File: config.mk
export PLATFORM = asap7
export DESIGN_NAME = csa_accum_ctrl_flat
export DESIGN_NICKNAME = d
export VERILOG_FILES = /design/src/rtl/csa_pkg.sv /design/src/rtl/csa_accum_ctrl_if.sv /design/src/rtl/csa_row.sv /design/src/rtl/fa.sv /design/src/rtl/csa_accum_ctrl.sv /design/src/flat_wrapper.sv
export SDC_FILE = /design/constraint.sdc
export NUM_CORES = 1
export LEC_CHECK = 0
export BUFFER_PORTS_ARGS = -buffer_cell BUFx3_ASAP7_75t_R
export CAP_MARGIN = 20
export CORE_MARGIN = 0.5
export CORE_UTILIZATION = 35
export CORNER = TC
export DETAILED_ROUTE_END_ITERATION = 10
export GPL_TIMING_DRIVEN = 0
export SLEW_MARGIN = 10
export SYNTH_ARGS = -nofsm -noshare
export SYNTH_HDL_FRONTEND = slang
export SYNTH_SLANG_ARGS = --single-unit
File: constraint.sdc
# times in ps, capacitances in fF
create_clock -name clk -period 265 [get_ports clk]
set_clock_uncertainty 5 [all_clocks]
set_input_delay 26.5 -clock clk [delete_from_list [all_inputs] [get_ports clk]]
set_output_delay 26.5 -clock clk [all_outputs]
set_load 5 [all_outputs]
File: src/rtl/csa_pkg.sv
// Shared types and width helpers for the carry-save accumulator controller.
package csa_pkg;

  typedef enum logic [1:0] {
    IDLE    = 2'd0,
    ACCUM   = 2'd1,
    RESOLVE = 2'd2,
    OUTPUT  = 2'd3
  } state_t;

  function automatic int unsigned acc_width(input int unsigned w, input int unsigned max_ops);
    return w + $clog2(max_ops);
  endfunction

  function automatic int unsigned cnt_width(input int unsigned max_ops);
    return $clog2(max_ops) + 1;
  endfunction

endpackage

File: src/rtl/csa_accum_ctrl_if.sv
// Operand stream in, result out: the block sits on the slave side.
interface csa_accum_ctrl_if #(
  parameter int unsigned W     = 4,
  parameter int unsigned ACC_W = 8,
  parameter int unsigned CNT_W = 5
) ();
  logic             in_valid;
  logic [W-1:0]     in_data;
  logic             in_last;
  logic             in_ready;
  logic             out_valid;
  logic [ACC_W-1:0] out_sum;
  logic [CNT_W-1:0] out_count;
  logic             out_ovf;
  logic             out_ready;

  modport master (
    output in_valid, in_data, in_last, out_ready,
    input  in_ready, out_valid, out_sum, out_count, out_ovf
  );

  modport slave (
    input  in_valid, in_data, in_last, out_ready,
    output in_ready, out_valid, out_sum, out_count, out_ovf
  );
endinterface

File: src/rtl/csa_row.sv
// N-bit 3:2 compressor: one full adder per bit, no carry propagation.
module csa_row #(
  parameter int unsigned N = 8
) (
  input  logic [N-1:0] a,
  input  logic [N-1:0] b,
  input  logic [N-1:0] c,
  output logic [N-1:0] sum,
  output logic [N-1:0] carry
);
  for (genvar i = 0; i < N; i++) begin : g_bit
    fa u_fa (
      .a  (a[i]),
      .b  (b[i]),
      .ci (c[i]),
      .s  (sum[i]),
      .co (carry[i])
    );
  end
endmodule

File: src/rtl/fa.sv
// Single-bit full adder cell.
module fa (
  input  logic a,
  input  logic b,
  input  logic ci,
  output logic s,
  output logic co
);
  assign s  = a ^ b ^ ci;
  assign co = (a & b) | (a & ci) | (b & ci);
endmodule

File: src/rtl/csa_accum_ctrl.sv
// Frame accumulator: running total kept as sum/carry, resolved once per frame.
module csa_accum_ctrl
  import csa_pkg::*;
#(
  parameter int unsigned W       = 4,
  parameter int unsigned MAX_OPS = 16
) (
  input logic            clk,
  input logic            rst_n,
  csa_accum_ctrl_if.slave bus
);
  localparam int unsigned ACC_W = acc_width(W, MAX_OPS);
  localparam int unsigned CNT_W = cnt_width(MAX_OPS);

  state_t           state_q, state_d;
  logic [ACC_W-1:0] s_q, c_q, cs, x, row_s, row_c;
  logic [CNT_W-1:0] cnt_q;
  logic             ovf_q;
  logic [ACC_W-1:0] res_sum_q;
  logic [CNT_W-1:0] res_cnt_q;
  logic             res_ovf_q;
  logic             in_ready, beat, load, step, resolve, clear;

  assign x  = {{(ACC_W-W){1'b0}}, bus.in_data};
  assign cs = {c_q[ACC_W-2:0], 1'b0};

  csa_row #(.N(ACC_W)) u_row (
    .a     (s_q),
    .b     (cs),
    .c     (x),
    .sum   (row_s),
    .carry (row_c)
  );

  assign in_ready = (state_q == IDLE) || (state_q == ACCUM);
  assign beat     = bus.in_valid && in_ready;

  always_ff @(posedge clk or negedge rst_n) begin
    if (!rst_n) state_q <= IDLE;
    else        state_q <= state_d;
  end

  always_comb begin
    state_d = state_q;
    load    = 1'b0;
    step    = 1'b0;
    resolve = 1'b0;
    clear   = 1'b0;
    case (state_q)
      IDLE: if (beat) begin
        load    = 1'b1;
        state_d = bus.in_last ? RESOLVE : ACCUM;
      end
      ACCUM: if (beat) begin
        step = 1'b1;
        if (bus.in_last) state_d = RESOLVE;
      end
      RESOLVE: begin
        resolve = 1'b1;
        state_d = OUTPUT;
      end
      OUTPUT: if (bus.out_ready) begin
        clear   = 1'b1;
        state_d = IDLE;
      end
      default: state_d = IDLE;
    endcase
  end

  always_ff @(posedge clk or negedge rst_n) begin
    if (!rst_n) begin
      s_q       <= '0;
      c_q       <= '0;
      cnt_q     <= '0;
      ovf_q     <= 1'b0;
      res_sum_q <= '0;
      res_cnt_q <= '0;
      res_ovf_q <= 1'b0;
    end else begin
      if (load) begin
        s_q   <= x;
        c_q   <= '0;
        cnt_q <= CNT_W'(1);
        ovf_q <= 1'b0;
      end
      if (step) begin
        s_q <= row_s;
        c_q <= row_c;
        if (cnt_q != '1)                cnt_q <= cnt_q + CNT_W'(1);
        if (cnt_q == CNT_W'(MAX_OPS))   ovf_q <= 1'b1;
      end
      if (resolve) begin
        res_sum_q <= s_q + cs;
        res_cnt_q <= cnt_q;
        res_ovf_q <= ovf_q;
      end
      if (clear) begin
        s_q   <= '0;
        c_q   <= '0;
        cnt_q <= '0;
        ovf_q <= 1'b0;
      end
    end
  end

  assign bus.in_ready  = in_ready;
  assign bus.out_valid = (state_q == OUTPUT);
  assign bus.out_sum   = res_sum_q;
  assign bus.out_count = res_cnt_q;
  assign bus.out_ovf   = res_ovf_q;
endmodule
File: src/flat_wrapper.sv
// flat-port wrapper written by rule: the top's interface ports become plain ports
module csa_accum_ctrl_flat import csa_pkg::*;
#(
  parameter int unsigned W       = 4,
  parameter int unsigned MAX_OPS = 16
)
  (clk, rst_n, bus_in_valid, bus_in_data, bus_in_last, bus_out_ready, bus_in_ready, bus_out_valid, bus_out_sum, bus_out_count, bus_out_ovf);
  csa_accum_ctrl_if #(.W(W)) bus_i ();
  input logic clk;
  input logic rst_n;
  input wire logic [$bits(bus_i.in_valid)-1:0] bus_in_valid;
  input wire logic [$bits(bus_i.in_data)-1:0] bus_in_data;
  input wire logic [$bits(bus_i.in_last)-1:0] bus_in_last;
  input wire logic [$bits(bus_i.out_ready)-1:0] bus_out_ready;
  output wire logic [$bits(bus_i.in_ready)-1:0] bus_in_ready;
  output wire logic [$bits(bus_i.out_valid)-1:0] bus_out_valid;
  output wire logic [$bits(bus_i.out_sum)-1:0] bus_out_sum;
  output wire logic [$bits(bus_i.out_count)-1:0] bus_out_count;
  output wire logic [$bits(bus_i.out_ovf)-1:0] bus_out_ovf;
  assign bus_i.in_valid = bus_in_valid;
  assign bus_i.in_data = bus_in_data;
  assign bus_i.in_last = bus_in_last;
  assign bus_i.out_ready = bus_out_ready;
  assign bus_in_ready = bus_i.in_ready;
  assign bus_out_valid = bus_i.out_valid;
  assign bus_out_sum = bus_i.out_sum;
  assign bus_out_count = bus_i.out_count;
  assign bus_out_ovf = bus_i.out_ovf;
  csa_accum_ctrl #(.W(W), .MAX_OPS(MAX_OPS)) u_core (.clk(clk), .rst_n(rst_n), .bus(bus_i));
endmodule
Yosys cells after proc, flatten, opt, wreduce, memory -nomap -nowiden
Cells that the tools add are included.
W data, S select, Z words.

word-level totals
  register bits after elaboration = 37
  output and inout bits = 16

operators by class
  reduce and logical (&&, ||, !) cells = 5
  mux-type cells = 26
  equality and inequality tests = 9
  add/sub/neg operators = 2
  bitwise operators = 30

operator list
  kind                   number
  $mux W8                3
  $mux W7                3
  $mux W5                4
  $and A1 B1 Y1          13
  $xor A1 B1 Y1          11
  $mux W1                10
  $mux W2                5
  $add A8 B8 Y8          1
  $pmux W2 S4            1
  $or A1 B1 Y1           6
  $add A5 B1 Y5 const B  1
  $eq A5 B5 Y1 const B   1
  $ne A5 B5 Y1 const B   1
  $eq A2 B2 Y1 const B   2
  $ne A2 B1 Y1 const B   2
  $ne A2 B2 Y1 const B   2
  $reduce_and A4 Y1      1
  $reduce_bool A3 Y1     1
  $eq A2 B1 Y1 const B   1
  $logic_not A2 Y1       1
  $logic_and A1 B1 Y1    1
  $logic_or A1 B1 Y1     1

Logic depth before layout (Yosys ltp)
Gate-level depths: netlist of run 1.

  depth in word-level cells = 9
  mapped depth = 6
  mapped depth without buffers = 6

Cells and area by module
Synthesis of run 1 repeated with hierarchy kept, for this count alone.

second synthesis, totals
  cells, all modules = 232
  area total of the unflattened synthesis = 32.630 µm²

modules (own cells, without submodules)
  module          sequential area each (µm²)  cells each  area an instance (µm²)  instances
  csa_accum_ctrl  14.026                      208         29.831                  1
  fa              0.000                       3           0.350                   8

Least setup slack after synthesis of run 1
OpenSTA, ideal clock, no wires.

  path kind = register to register
  start point = reg u_core.state_q[1]
  end point = reg u_core.c_q[0]
  setup slack = 2.8 ps
  buffers on the path = 3
  setup time = 27.8 ps
  data arrival time = 229.3 ps
  stages on the path, launching flop included = 7
  period minus slack after synthesis = 262.2 ps
  cell sequence = DFFASRHQNx1 BUFx6f AND2x4 AO21x1 BUFx6f BUFx6f OAI22x1

on the way
  word-level cells in the longest chain between the ends = 7

ends and longest elaborated chain
  what                                              RTL line                                    RTL
  from (decl)                                       csa_accum_ctrl.sv:15                        state_t state_q, state_d;
  from (signal assigned)                            csa_accum_ctrl.sv:40                        else state_q <= state_d;
  $eq A2 B1 Y1 or $logic_not A2 Y1 (tied branches)  csa_accum_ctrl.sv:35, csa_accum_ctrl.sv:49
  $logic_or A1 B1 Y1                                csa_accum_ctrl.sv:35                        assign in_ready = (state_q == IDLE) || (state_q == ACCUM);
  $logic_and A1 B1 Y1                               csa_accum_ctrl.sv:36                        assign beat = bus.in_valid && in_ready;
  $mux W1                                           csa_accum_ctrl.sv:50, csa_accum_ctrl.sv:54
  $mux W1                                           csa_accum_ctrl.sv:49                        case (state_q)
  $mux W7                                           csa_accum_ctrl.sv:86                        if (step) begin
  $mux W7                                           csa_accum_ctrl.sv:97                        if (clear) begin
  to (signal assigned)                              csa_accum_ctrl.sv:88                        c_q <= row_c;
  to (decl)                                         csa_accum_ctrl.sv:16                        logic [ACC_W-1:0] s_q, c_q, cs, x, row_s, row_c;

Parallel ways exist; a longest one is shown, timed or not.
A chain may end at the register's enable or synchronous reset.

Worst setup path in the final report of run 1
  start point = reg u_core.s_q[1]
  end point = reg u_core.res_sum_q[7] (netlist: u_core.bus.out_sum[7])

on the way
  word-level cells in the longest chain between the ends = 1

ends and longest elaborated chain
  what                    RTL line              RTL
  from (decl)             csa_accum_ctrl.sv:16
  from (signal assigned)  csa_accum_ctrl.sv:87  s_q <= row_s;
  $add A8 B8 Y8           csa_accum_ctrl.sv:93  res_sum_q <= s_q + cs;
  to (signal assigned)    csa_accum_ctrl.sv:93
  to (decl)               csa_accum_ctrl.sv:19  logic [ACC_W-1:0] res_sum_q;

Every way passes these cells.

==> results of run 1 <==
metal layers:
metal,vias up,track usage
M4,15,0.0144
M6,0,0
M2,1259,0.166
M7,-,0
M3,83,0.125
M5,0,0.0213
M1,860,-
placed cells by master, fill, tap and decap left out, types with 3 or more instances in the layout:
| cell type | n |
|---|---|
| BUFx3 | 32 |
| XOR2x2 | 4 |
| OA211x2 | 6 |
| AO21x1 | 5 |
| TIEHIx1 | 37 |
| AOI21x1 | 4 |
| XNOR2x1 | 4 |
| BUFx4f | 4 |
| NOR2x1 | 3 |
| AND2x2 | 7 |
| MAJx2 | 4 |
| OAI21x1 | 8 |
| OR3x1 | 12 |
| OA21x2 | 20 |
| INVx1 | 26 |
| BUFx2 | 17 |
| NAND2x1 | 19 |
| BUFx6f | 5 |
| XNOR2x2 | 6 |
| DFFASRHQNx1 | 37 |
| OAI22x1 | 14 |
timing repair:
item	CTS	global route
hold buffers	8	1
pin swaps	0	3
gates cloned	0	0
setup buffers	4	0
endpoints found under the hold margin	43	1
setup endpoints to repair	12	1
gates resized for setup	1	0
registers in the layout (all words and copies together), names as in the netlist:
register / count
u_core.bus.out_sum: 8
u_core.s_q: 8
u_core.c_q: 7
u_core.bus.out_count: 5
u_core.cnt_q: 5
u_core.state_q: 2
u_core.bus.out_ovf: 1
u_core.ovf_q: 1
per-stage QoR:
step | utilization | cell area [um^2] | power (W)
floorplan | - | 34.7 | 0.000742
global placement | 0.425 | 38.8 | 0.000845
detailed placement | 0.425 | 38.8 | 0.000850
CTS | 0.443 | 40.5 | 0.000958
global route | 0.444 | 40.6 | 0.000989
finish | 0.444 | 40.6 | 0.000952
area by class of cell:
| class | instances | area [um^2] | area share |
|---|---|---|---|
| Buffer | 16 | 1.76 | 0.0435 |
| Clock buffer | 6 | 0.569 | 0.0140 |
| Clock inverter | 2 | 0.146 | 0.00359 |
| Inverter | 28 | 1.28 | 0.0316 |
| Multi-Input combinational cell | 138 | 16.0 | 0.395 |
| Sequential cell | 37 | 14.0 | 0.346 |
| Tap cell | 70 | 2.04 | 0.0503 |
| Tie cell | 37 | 1.62 | 0.0399 |
| Timing Repair Buffer | 37 | 3.11 | 0.0766 |
cells in the mapped netlist, types with 2 or more instances:
cell type	number
AND2x2	7
AND3x2	2
AO21x1	5
AOI21x1	4
AOI221x1	2
BUFx2	3
BUFx3	4
BUFx4f	4
BUFx6f	5
DFFASRHQNx1	37
INVx1	27
MAJx2	4
NAND2x1	19
NOR2x1	3
OA211x2	6
OA21x2	20
OAI21x1	8
OAI22x1	14
OR2x2	2
OR3x1	12
OR4x1	2
XNOR2x1	4
XNOR2x2	6
XOR2x2	4
how the worst max path moves through the flow:
| stage | start | endpoint | slack, ps | cells after the start |
|---|---|---|---|---|
| final | u_core.s_q[1]$_DFFE_PN0P_ | u_core.bus.out_sum[7]$_DFFE_PN0P_ | 5 | 6 |
| after global routing | u_core.s_q[1]$_DFFE_PN0P_ | u_core.bus.out_sum[7]$_DFFE_PN0P_ | 1 | 6 |
| after CTS | u_core.s_q[1]$_DFFE_PN0P_ | u_core.bus.out_sum[7]$_DFFE_PN0P_ | 5 | 6 |
| after detailed placement | u_core.s_q[1]$_DFFE_PN0P_ | u_core.bus.out_sum[7]$_DFFE_PN0P_ | -12 | 6 |
| after global placement | u_core.c_q[1]$_DFFE_PN0P_ | u_core.bus.out_sum[7]$_DFFE_PN0P_ | -9 | 6 |
| after floorplan | u_core.state_q[1]$_DFFE_PN0P_ | u_core.c_q[0]$_DFFE_PN0P_ | 3 | 6 |
report_power, final:
part,internal (W),switching (W),total [W]
Combinational,0.000272,0.000324,0.000596
Clock,0.0000381,0.0000587,0.0000968
Sequential,0.000226,0.0000324,0.000259
Total,0.000537,0.000415,0.000952
worst max-delay path, cell delays in order, from the launching register on:
cell,delay (ps)
DFFASRHQNx1,70
NOR2x1,20
FAx1,35
MAJx2,36
OA21x2,24
OA33x2,26
AND3x2,26
kinds of logic after synthesis:
| group | after synthesis | synth area share |
|---|---|---|
| AO/OA/AOI/OAI | 65 | 0.239 |
| XOR/XNOR | 14 | 0.0696 |
| adder cells (fa/ha/maj) | 5 | 0.0220 |
| buffers and inverters | 44 | 0.0916 |
| flip-flops | 37 | 0.424 |
| other | 1 | 0.00132 |
| AND/OR/NAND/NOR | 54 | 0.153 |
==> flow_metrics.tcl, run 1 <==
set metrics [dict create \
    rr_endpoint "u_core.bus.out_sum[7]$_DFFE_PN0P_" \
    post-route-min-period_ps 260 \
    synthCells 220 \
    rsz0062_at_grt "false" \
    timing.setup.tns_ps 0 \
    yosysTopAreaCell "DFFASRHQNx1" \
    clkTransAtPathRegs_ps 37 \
    grt_pass1_vias 1974 \
    place_congestion 0.522 \
    cp_data_arrival_time_ps 293 \
    num_rows 35 \
    die_w_um 10.7 \
    io-pin-count 25 \
    clockRootBuffer "BUFx2" \
    clockBufferDepth 2 \
    leakage_nw 29.0 \
    grt_max_degree 38 \
    drc_errors 0 \
    vias_per_cell 5.98 \
    tightest_slew_ps 166 \
    dr.pass1.iters 2 \
    m3_wirelength_um 275 \
    io_buffers 24 \
    wire_per_inst_um 1.56 \
    rrSetupSlack_ps 5 \
    final_nets 310 \
    fmaxAchievable_mhz 3840 \
    slew_violations 0 \
    avgSynthCellArea_um2 0.151 \
    hp-start "bus_in_data[1]" \
    setup_viol 0 \
    synth_cell_types 40 \
    yosys-top-cells-area "DFFASRHQNx1, OAI22x1, OA21x2, NAND2x1, INVx1" \
    top_layer_used "M5" \
    timing.rr.start "u_core.s_q[1]$_DFFE_PN0P_" \
    layoutNonFillerInstCount 371 \
    hold-worst-slack_ps 4.51 \
    hold_depth 4 \
    cts_tree "done" \
    syn_area_um2 33.1 \
    drt_first_iter_violations 90 \
    dp_hpwl_um 421 \
    hold_path_class "in -> reg" \
    die_area_um2 115 \
    initial_core_util 0.362 \
    period_share 0.982 \
    clock_latency_ps 54 \
    fillCellCount 499 \
    wl_m2_um 246 \
    maxCapViolations 0 \
    slew_headroom 0.481 \
    cts.sinks 37 \
    ys_warn_count 1 \
    die_h_um 10.7 \
    grt_pass1_wl_um 939 \
    totalWireLength_um 580 \
    drive_gt1_frac 0.399 \
    dp_cells 350 \
    hold_viol_final 0 \
    status "finished, final reports clean" \
    synthToLayoutAreaGrowth_pct 22.5 \
    crit_type "reg -> reg" \
    synthArstFlopShare 1.00 \
    holdPathEnd "u_core.s_q[1]$_DFFE_PN0P_" \
    numCtsBuffers 5 \
    htree_levels 2 \
    ant_nets 0 \
    ys_ff_latch 37 \
    design.core.area_um2 91.3 \
    wl_m4_um 43 \
    crit_fanout 2 \
    yosysTopAreaCellShare 0.424 \
    ys.flop_type "DFFASRHQNx1" \
    max-vdd-ir-drop_mv 6.67 \
    ys_seq_area_frac 0.424 \
    worst_slack_ps 4.84 \
    grt_usage 0.0664 \
    cp-start-kind "flip-flop" \
    endpoint_kind "flip-flop" \
    gr-total-overflow 0 \
    p_per_area_mw_per_mm2 23500 \
    preCtsSetupSlack_ps -12.3 \
    n_antenna_cell 0 \
    vias 2217 \
    cp.required_ps 298 \
    r2r_cells 6 \
]
(Power assumes the default switching activity.)
==> run 2, diff against run 1 <==
--- a/config.mk
+++ b/config.mk
@@ -10,9 +10,10 @@
 export CORE_MARGIN = 0.5
 export CORE_UTILIZATION = 35
 export CORNER = TC
+export CTS_BUF_LIST = BUFx4_ASAP7_75t_R BUFx8_ASAP7_75t_R BUFx16f_ASAP7_75t_R
 export DETAILED_ROUTE_END_ITERATION = 10
 export GPL_TIMING_DRIVEN = 0
-export SLEW_MARGIN = 10
+export SLEW_MARGIN = 20
 export SYNTH_ARGS = -nofsm -noshare
 export SYNTH_HDL_FRONTEND = slang
 export SYNTH_SLANG_ARGS = --single-unit
==> flow_metrics.tcl, run 2 (synthesis results as in run 1) <==
set metrics [dict create \
    status "finished, final reports clean" \
    r2r_cells 6 \
    tightest_slew_ps 163 \
    cp-start-kind "flip-flop" \
    cp.required_ps 299 \
    vias_per_cell 5.98 \
    hold_path_class "in -> reg" \
    slew_violations 0 \
    rrSetupSlack_ps 6 \
    crit_type "reg -> reg" \
    placed_area_um2 38.8 \
    p_per_area_mw_per_mm2 23600 \
    post-route-min-period_ps 259 \
    clockRootBuffer "BUFx4" \
    crit_fanout 2 \
    final_nets 308 \
    htree_levels 2 \
    drive_gt1_frac 0.395 \
    holdPathEnd "u_core.ovf_q$_DFF_PN0_" \
    design.core.area_um2 91.3 \
    cp_data_arrival_time_ps 292 \
    m4_usage 0.0144 \
    die_area_um2 115 \
    rsz0062_at_grt "false" \
    fmaxAchievable_mhz 3870 \
    clockBufferDepth 2 \
    endpoint_kind "flip-flop" \
    maxCapViolations 0 \
    setup_viol 0 \
    hold_depth 3 \
    numCtsBuffers 5 \
    die_h_um 10.7 \
    totalWireLength_um 577 \
    die_w_um 10.7 \
    io_buffers 24 \
    leakage_nw 28.9 \
    clkTransAtPathRegs_ps 24 \
    gr-total-overflow 0 \
    place_congestion 0.522 \
    post-route-cell-area_um2 40.4 \
    vias 2205 \
    post-route-util 0.442 \
    grt.busiest_layer "M2" \
    preCtsSetupSlack_ps -12.3 \
    wire_per_inst_um 1.56 \
    gr-usage-m2 0.166 \
    n_antenna_cell 0 \
    hold_viol_final 0 \
    grt_pass1_wl_um 941 \
    grt_usage 0.0665 \
    initial_core_util 0.362 \
    num_rows 35 \
    cts.sinks 37 \
    rr_endpoint "u_core.bus.out_sum[7]$_DFFE_PN0P_" \
    worst_slack_ps 6.45 \
    layout_common_cells "DFFASRHQNx1, TIEHIx1, BUFx3" \
    timing.rr.start "u_core.s_q[1]$_DFFE_PN0P_" \
    synthToLayoutAreaGrowth_pct 22.1 \
    hp-start "bus_in_valid" \
    period_share 0.976 \
    drt_first_iter_violations 89 \
    clock_latency_ps 56 \
    drc_errors 0 \
    grt_pass1_vias 1987 \
    cts_tree "done" \
    max-vdd-ir-drop_mv 6.37 \
    grt_max_degree 38 \
    dp_hpwl_um 421 \
    ant_nets 0 \
    m3_usage 0.126 \
    slew_headroom 0.491 \
    io-pin-count 25 \
    dr.pass1.iters 4 \
]
-- run 2: cell count changes in the layout (fill, tap and decap cells not counted) --
cell    change
BUFx4       +5
BUFx2       -7
BUFx10      -1
INVx2       +1
-- run 2: report_power, final --
group	internal (W)	switching (W)
clock	0.0000382	0.0000578
sequential	0.000227	0.0000325
combinational	0.000272	0.000324
total	0.000537	0.000415
-- run 2: area by class of cell --
type	instances	area, um^2
multi-input cells	138	16.0
fillers	491	50.9
plain buffers	16	1.76
flip-flops and latches	37	14.0
clock inverters	3	0.204
well taps	70	2.04
clock buffers	5	0.510
tie cells	37	1.62
inverters	28	1.28
repair buffers	35	2.96
-- run 2: worst max-delay path by stage --
stage	from	to	slack (ps)	depth (start not counted)
after CTS	u_core.s_q[1]$_DFFE_PN0P_	u_core.bus.out_sum[7]$_DFFE_PN0P_	8	6
after global routing	u_core.s_q[1]$_DFFE_PN0P_	u_core.bus.out_sum[7]$_DFFE_PN0P_	3	6
after floorplan	u_core.state_q[1]$_DFFE_PN0P_	u_core.c_q[0]$_DFFE_PN0P_	3	6
final	u_core.s_q[1]$_DFFE_PN0P_	u_core.bus.out_sum[7]$_DFFE_PN0P_	6	6
after global placement	u_core.c_q[1]$_DFFE_PN0P_	u_core.bus.out_sum[7]$_DFFE_PN0P_	-9	6
after detailed placement	u_core.s_q[1]$_DFFE_PN0P_	u_core.bus.out_sum[7]$_DFFE_PN0P_	-12	6
-- run 2: repair_timing --
item / 4_1_cts / 5_1_grt
hold buffers: 7 / 0
gates resized for setup: 1 / 0
hold endpoints to repair: 43 / 0
setup buffers: 4 / 0
setup endpoints to repair: 4 / 0
-- run 2: worst max-delay path: stages, from the launching register on --
cell,delay [ps]
DFFASRHQNx1,66
NOR2x1,21
FAx1,37
MAJx2,35
OA21x2,24
OA33x2,26
AND3x2,26
-- run 2: through the flow --
| stage | setup TNS (ps) | total power [W] | hold slack [ps] | std cells |
|---|---|---|---|---|
| finish | 0 | 0.000952 | 2.29 | 369 |
| CTS | 0 | 0.000959 | 1.71 | 369 |
| global placement | -18.6 | 0.000845 | 42.0 | 350 |
| detailed placement | -30.5 | 0.000850 | 42.0 | 350 |
| global route | 0 | 0.000990 | 1.71 | 369 |
| floorplan | 0 | 0.000742 | 0.337 | 256 |
-- run 2: metal layers --
metal  wire, um  up-vias
M7            0        -
M3          274       93
M6            0        0
M2          248     1241
M4           42       17
M5           13        0
M1            -      854
==> run 3, diff against run 2 <==
==> constraint.sdc (replaced) <==
# times in ps, capacitances in fF
create_clock -name clk -period 300 [get_ports clk]
set_clock_uncertainty 5 [all_clocks]
set_input_delay 30 -clock clk [delete_from_list [all_inputs] [get_ports clk]]
set_output_delay 30 -clock clk [all_outputs]
set_load 5 [all_outputs]
==> flow_metrics.tcl, run 3 (synthesis results as in run 1) <==
set metrics [dict create \
    status "finished, final reports clean" \
    final_nets 306 \
    comb_power_share 0.614 \
    fmaxAchievable_mhz 3560 \
    max-vdd-ir-drop_mv 5.58 \
    grt_pass1_vias 1977 \
    num_rows 35 \
    dr.pass1.iters 4 \
    drc_errors 0 \
    clock_latency_ps 56 \
    dp_hpwl_um 421 \
    vias_per_cell 6.03 \
    layoutNonFillerInstCount 367 \
    hold_viol_final 0 \
    regArea_um2 14.0 \
    post-route-min-period_ps 281 \
    seq_power_share 0.284 \
    critPathTopFamily "flip-flops" \
    setup_viol 0 \
    holdPathEnd "u_core.ovf_q$_DFF_PN0_" \
    cp_slowest_cell "DFFASRHQNx1" \
    endpoint_kind "flip-flop" \
    wire_per_inst_um 1.59 \
    vias 2213 \
    postCtsSetupBuffers 0 \
    internal_power_w 0.000468 \
    place_congestion 0.522 \
    tightest_slew_ps 121 \
    clockRootBuffer "BUFx4" \
    m4_usage 0.0144 \
    hold-worst-slack_ps 5.51 \
    fillCellCount 489 \
    design.core.area_um2 91.3 \
    synthToLayoutAreaGrowth_pct 21.4 \
    cts_tree "done" \
    initial_core_util 0.362 \
    rsz0062_at_grt "false" \
    n_antenna_cell 0 \
    post-route-util 0.440 \
    drt_first_iter_violations 85 \
    numCtsBuffers 5 \
    rr_endpoint "u_core.bus.out_sum[7]$_DFFE_PN0P_" \
    m3_usage 0.126 \
    grt_usage 0.0671 \
    die_w_um 10.7 \
    io_buffers 24 \
    hold_depth 3 \
    rrSetupSlack_ps 19 \
    totalWireLength_um 582 \
    r2r_cells 6 \
    timing.setup.tns_ps 0 \
    worst_slack_ps 19.5 \
    cts.sinks 37 \
    power.switching_w 0.000365 \
    hp-start "bus_in_valid" \
    slew_violations 0 \
    cp_slowest_stage_delay_ps 81 \
    multiInputGateArea_um2 16.0 \
    maxCapViolations 0 \
    crit_type "reg -> reg" \
    crit_buf_inv 0 \
    timing.rr.start "u_core.s_q[1]$_DFFE_PN0P_" \
    cp_data_arrival_time_ps 315 \
    clkTransAtPathRegs_ps 24 \
    leakage_nw 28.3 \
    htree_levels 2 \
    gr-usage-m2 0.169 \
    worstPathCellList "NOR2x1 -> FAx1 -> MAJx2 -> OA21x2 -> OA33x2 -> AND3x2" \
    clockBufferDepth 2 \
    grt_pass1_wl_um 949 \
    grt_max_degree 28 \
    p_clk_frac 0.103 \
    cp.required_ps 334 \
    switching_share 0.438 \
    layout_common_cells "DFFASRHQNx1, TIEHIx1, BUFx3" \
    io-pin-count 25 \
    period_share 0.935 \
    preCtsSetupSlack_ps 22.7 \
    die_h_um 10.7 \
    dp_cells 350 \
    grt.busiest_layer "M2" \
    drive_gt1_frac 0.387 \
    crit_fanout 5 \
    hold_path_class "in -> reg" \
    ant_nets 0 \
    p_per_area_mw_per_mm2 20700 \
    slew_headroom 0.621 \
    gr-total-overflow 0 \
    cp-start-kind "flip-flop" \
    die_area_um2 115 \
]
[run 3: changes by cell type in the layout (fill, tap and decap cells not counted), sizes merged]
cell	previous run	this run
BUF	56	54
[run 3: metal layers]
| layer | part of all wire | up-vias | routed length [um] |
|---|---|---|---|
| M4 | 0.074 | 17 | 43 |
| M5 | 0.022 | 0 | 13 |
| M2 | 0.43 | 1250 | 250 |
| M3 | 0.47 | 96 | 275 |
| M7 | 0 | - | 0 |
| M1 | - | 850 | - |
| M6 | 0 | 0 | 0 |
[run 3: metrics by stage]
| step | cell area, um^2 | total power, W |
|---|---|---|
| floorplan | 34.7 | 0.000656 |
| global placement | 38.8 | 0.000747 |
| detailed placement | 38.8 | 0.000751 |
| CTS | 40.2 | 0.000839 |
| global route | 40.2 | 0.000866 |
| finish | 40.2 | 0.000833 |
[run 3: how the worst max path moves through the flow]
stage,from,slack [ps],end,cells after the start
floorplan,u_core.state_q[1]$_DFFE_PN0P_,38,u_core.c_q[0]$_DFFE_PN0P_,6
global placement,u_core.c_q[1]$_DFFE_PN0P_,26,u_core.bus.out_sum[7]$_DFFE_PN0P_,6
detailed placement,u_core.s_q[1]$_DFFE_PN0P_,23,u_core.bus.out_sum[7]$_DFFE_PN0P_,6
CTS,u_core.s_q[1]$_DFFE_PN0P_,20,u_core.bus.out_sum[7]$_DFFE_PN0P_,6
global route,u_core.c_q[1]$_DFFE_PN0P_,12,u_core.bus.out_sum[7]$_DFFE_PN0P_,6
finish,u_core.s_q[1]$_DFFE_PN0P_,19,u_core.bus.out_sum[7]$_DFFE_PN0P_,6
[run 3: area by class of cell]
cell class                      instances  area share
Buffer                                 16      0.0439
Clock buffer                            5      0.0127
Clock inverter                          3     0.00508
Inverter                               28      0.0316
Multi-Input combinational cell        138       0.398
Sequential cell                        37       0.349
Tap cell                               70      0.0508
Tie cell                               37      0.0403
Timing Repair Buffer                   33      0.0686
[run 3: power by group through the flow]
stage                Clock, W  Sequential (W)  Combinational [W]
finish              0.0000855        0.000236           0.000511
global route        0.0000917        0.000240           0.000534
CTS                 0.0000878        0.000237           0.000514
detailed placement          0        0.000241           0.000510
global placement            0        0.000240           0.000506
floorplan                   0        0.000240           0.000416
[run 3: worst reg2reg max path: cells and delay by family (launching register included)]
| family | cells | stage delay (ps) |
|---|---|---|
| AO/OA/AOI/OAI | 2 | 50 |
| adder cells (fa/ha/maj) | 2 | 73 |
| AND/OR/NAND/NOR | 2 | 54 |
| flip-flops | 1 | 81 |
[run 3: what timing repair did]
action / CTS / global route
hold buffers: 9 / 0
endpoints found under the hold margin: 41 / 0
gates resized for setup: 0 / 0
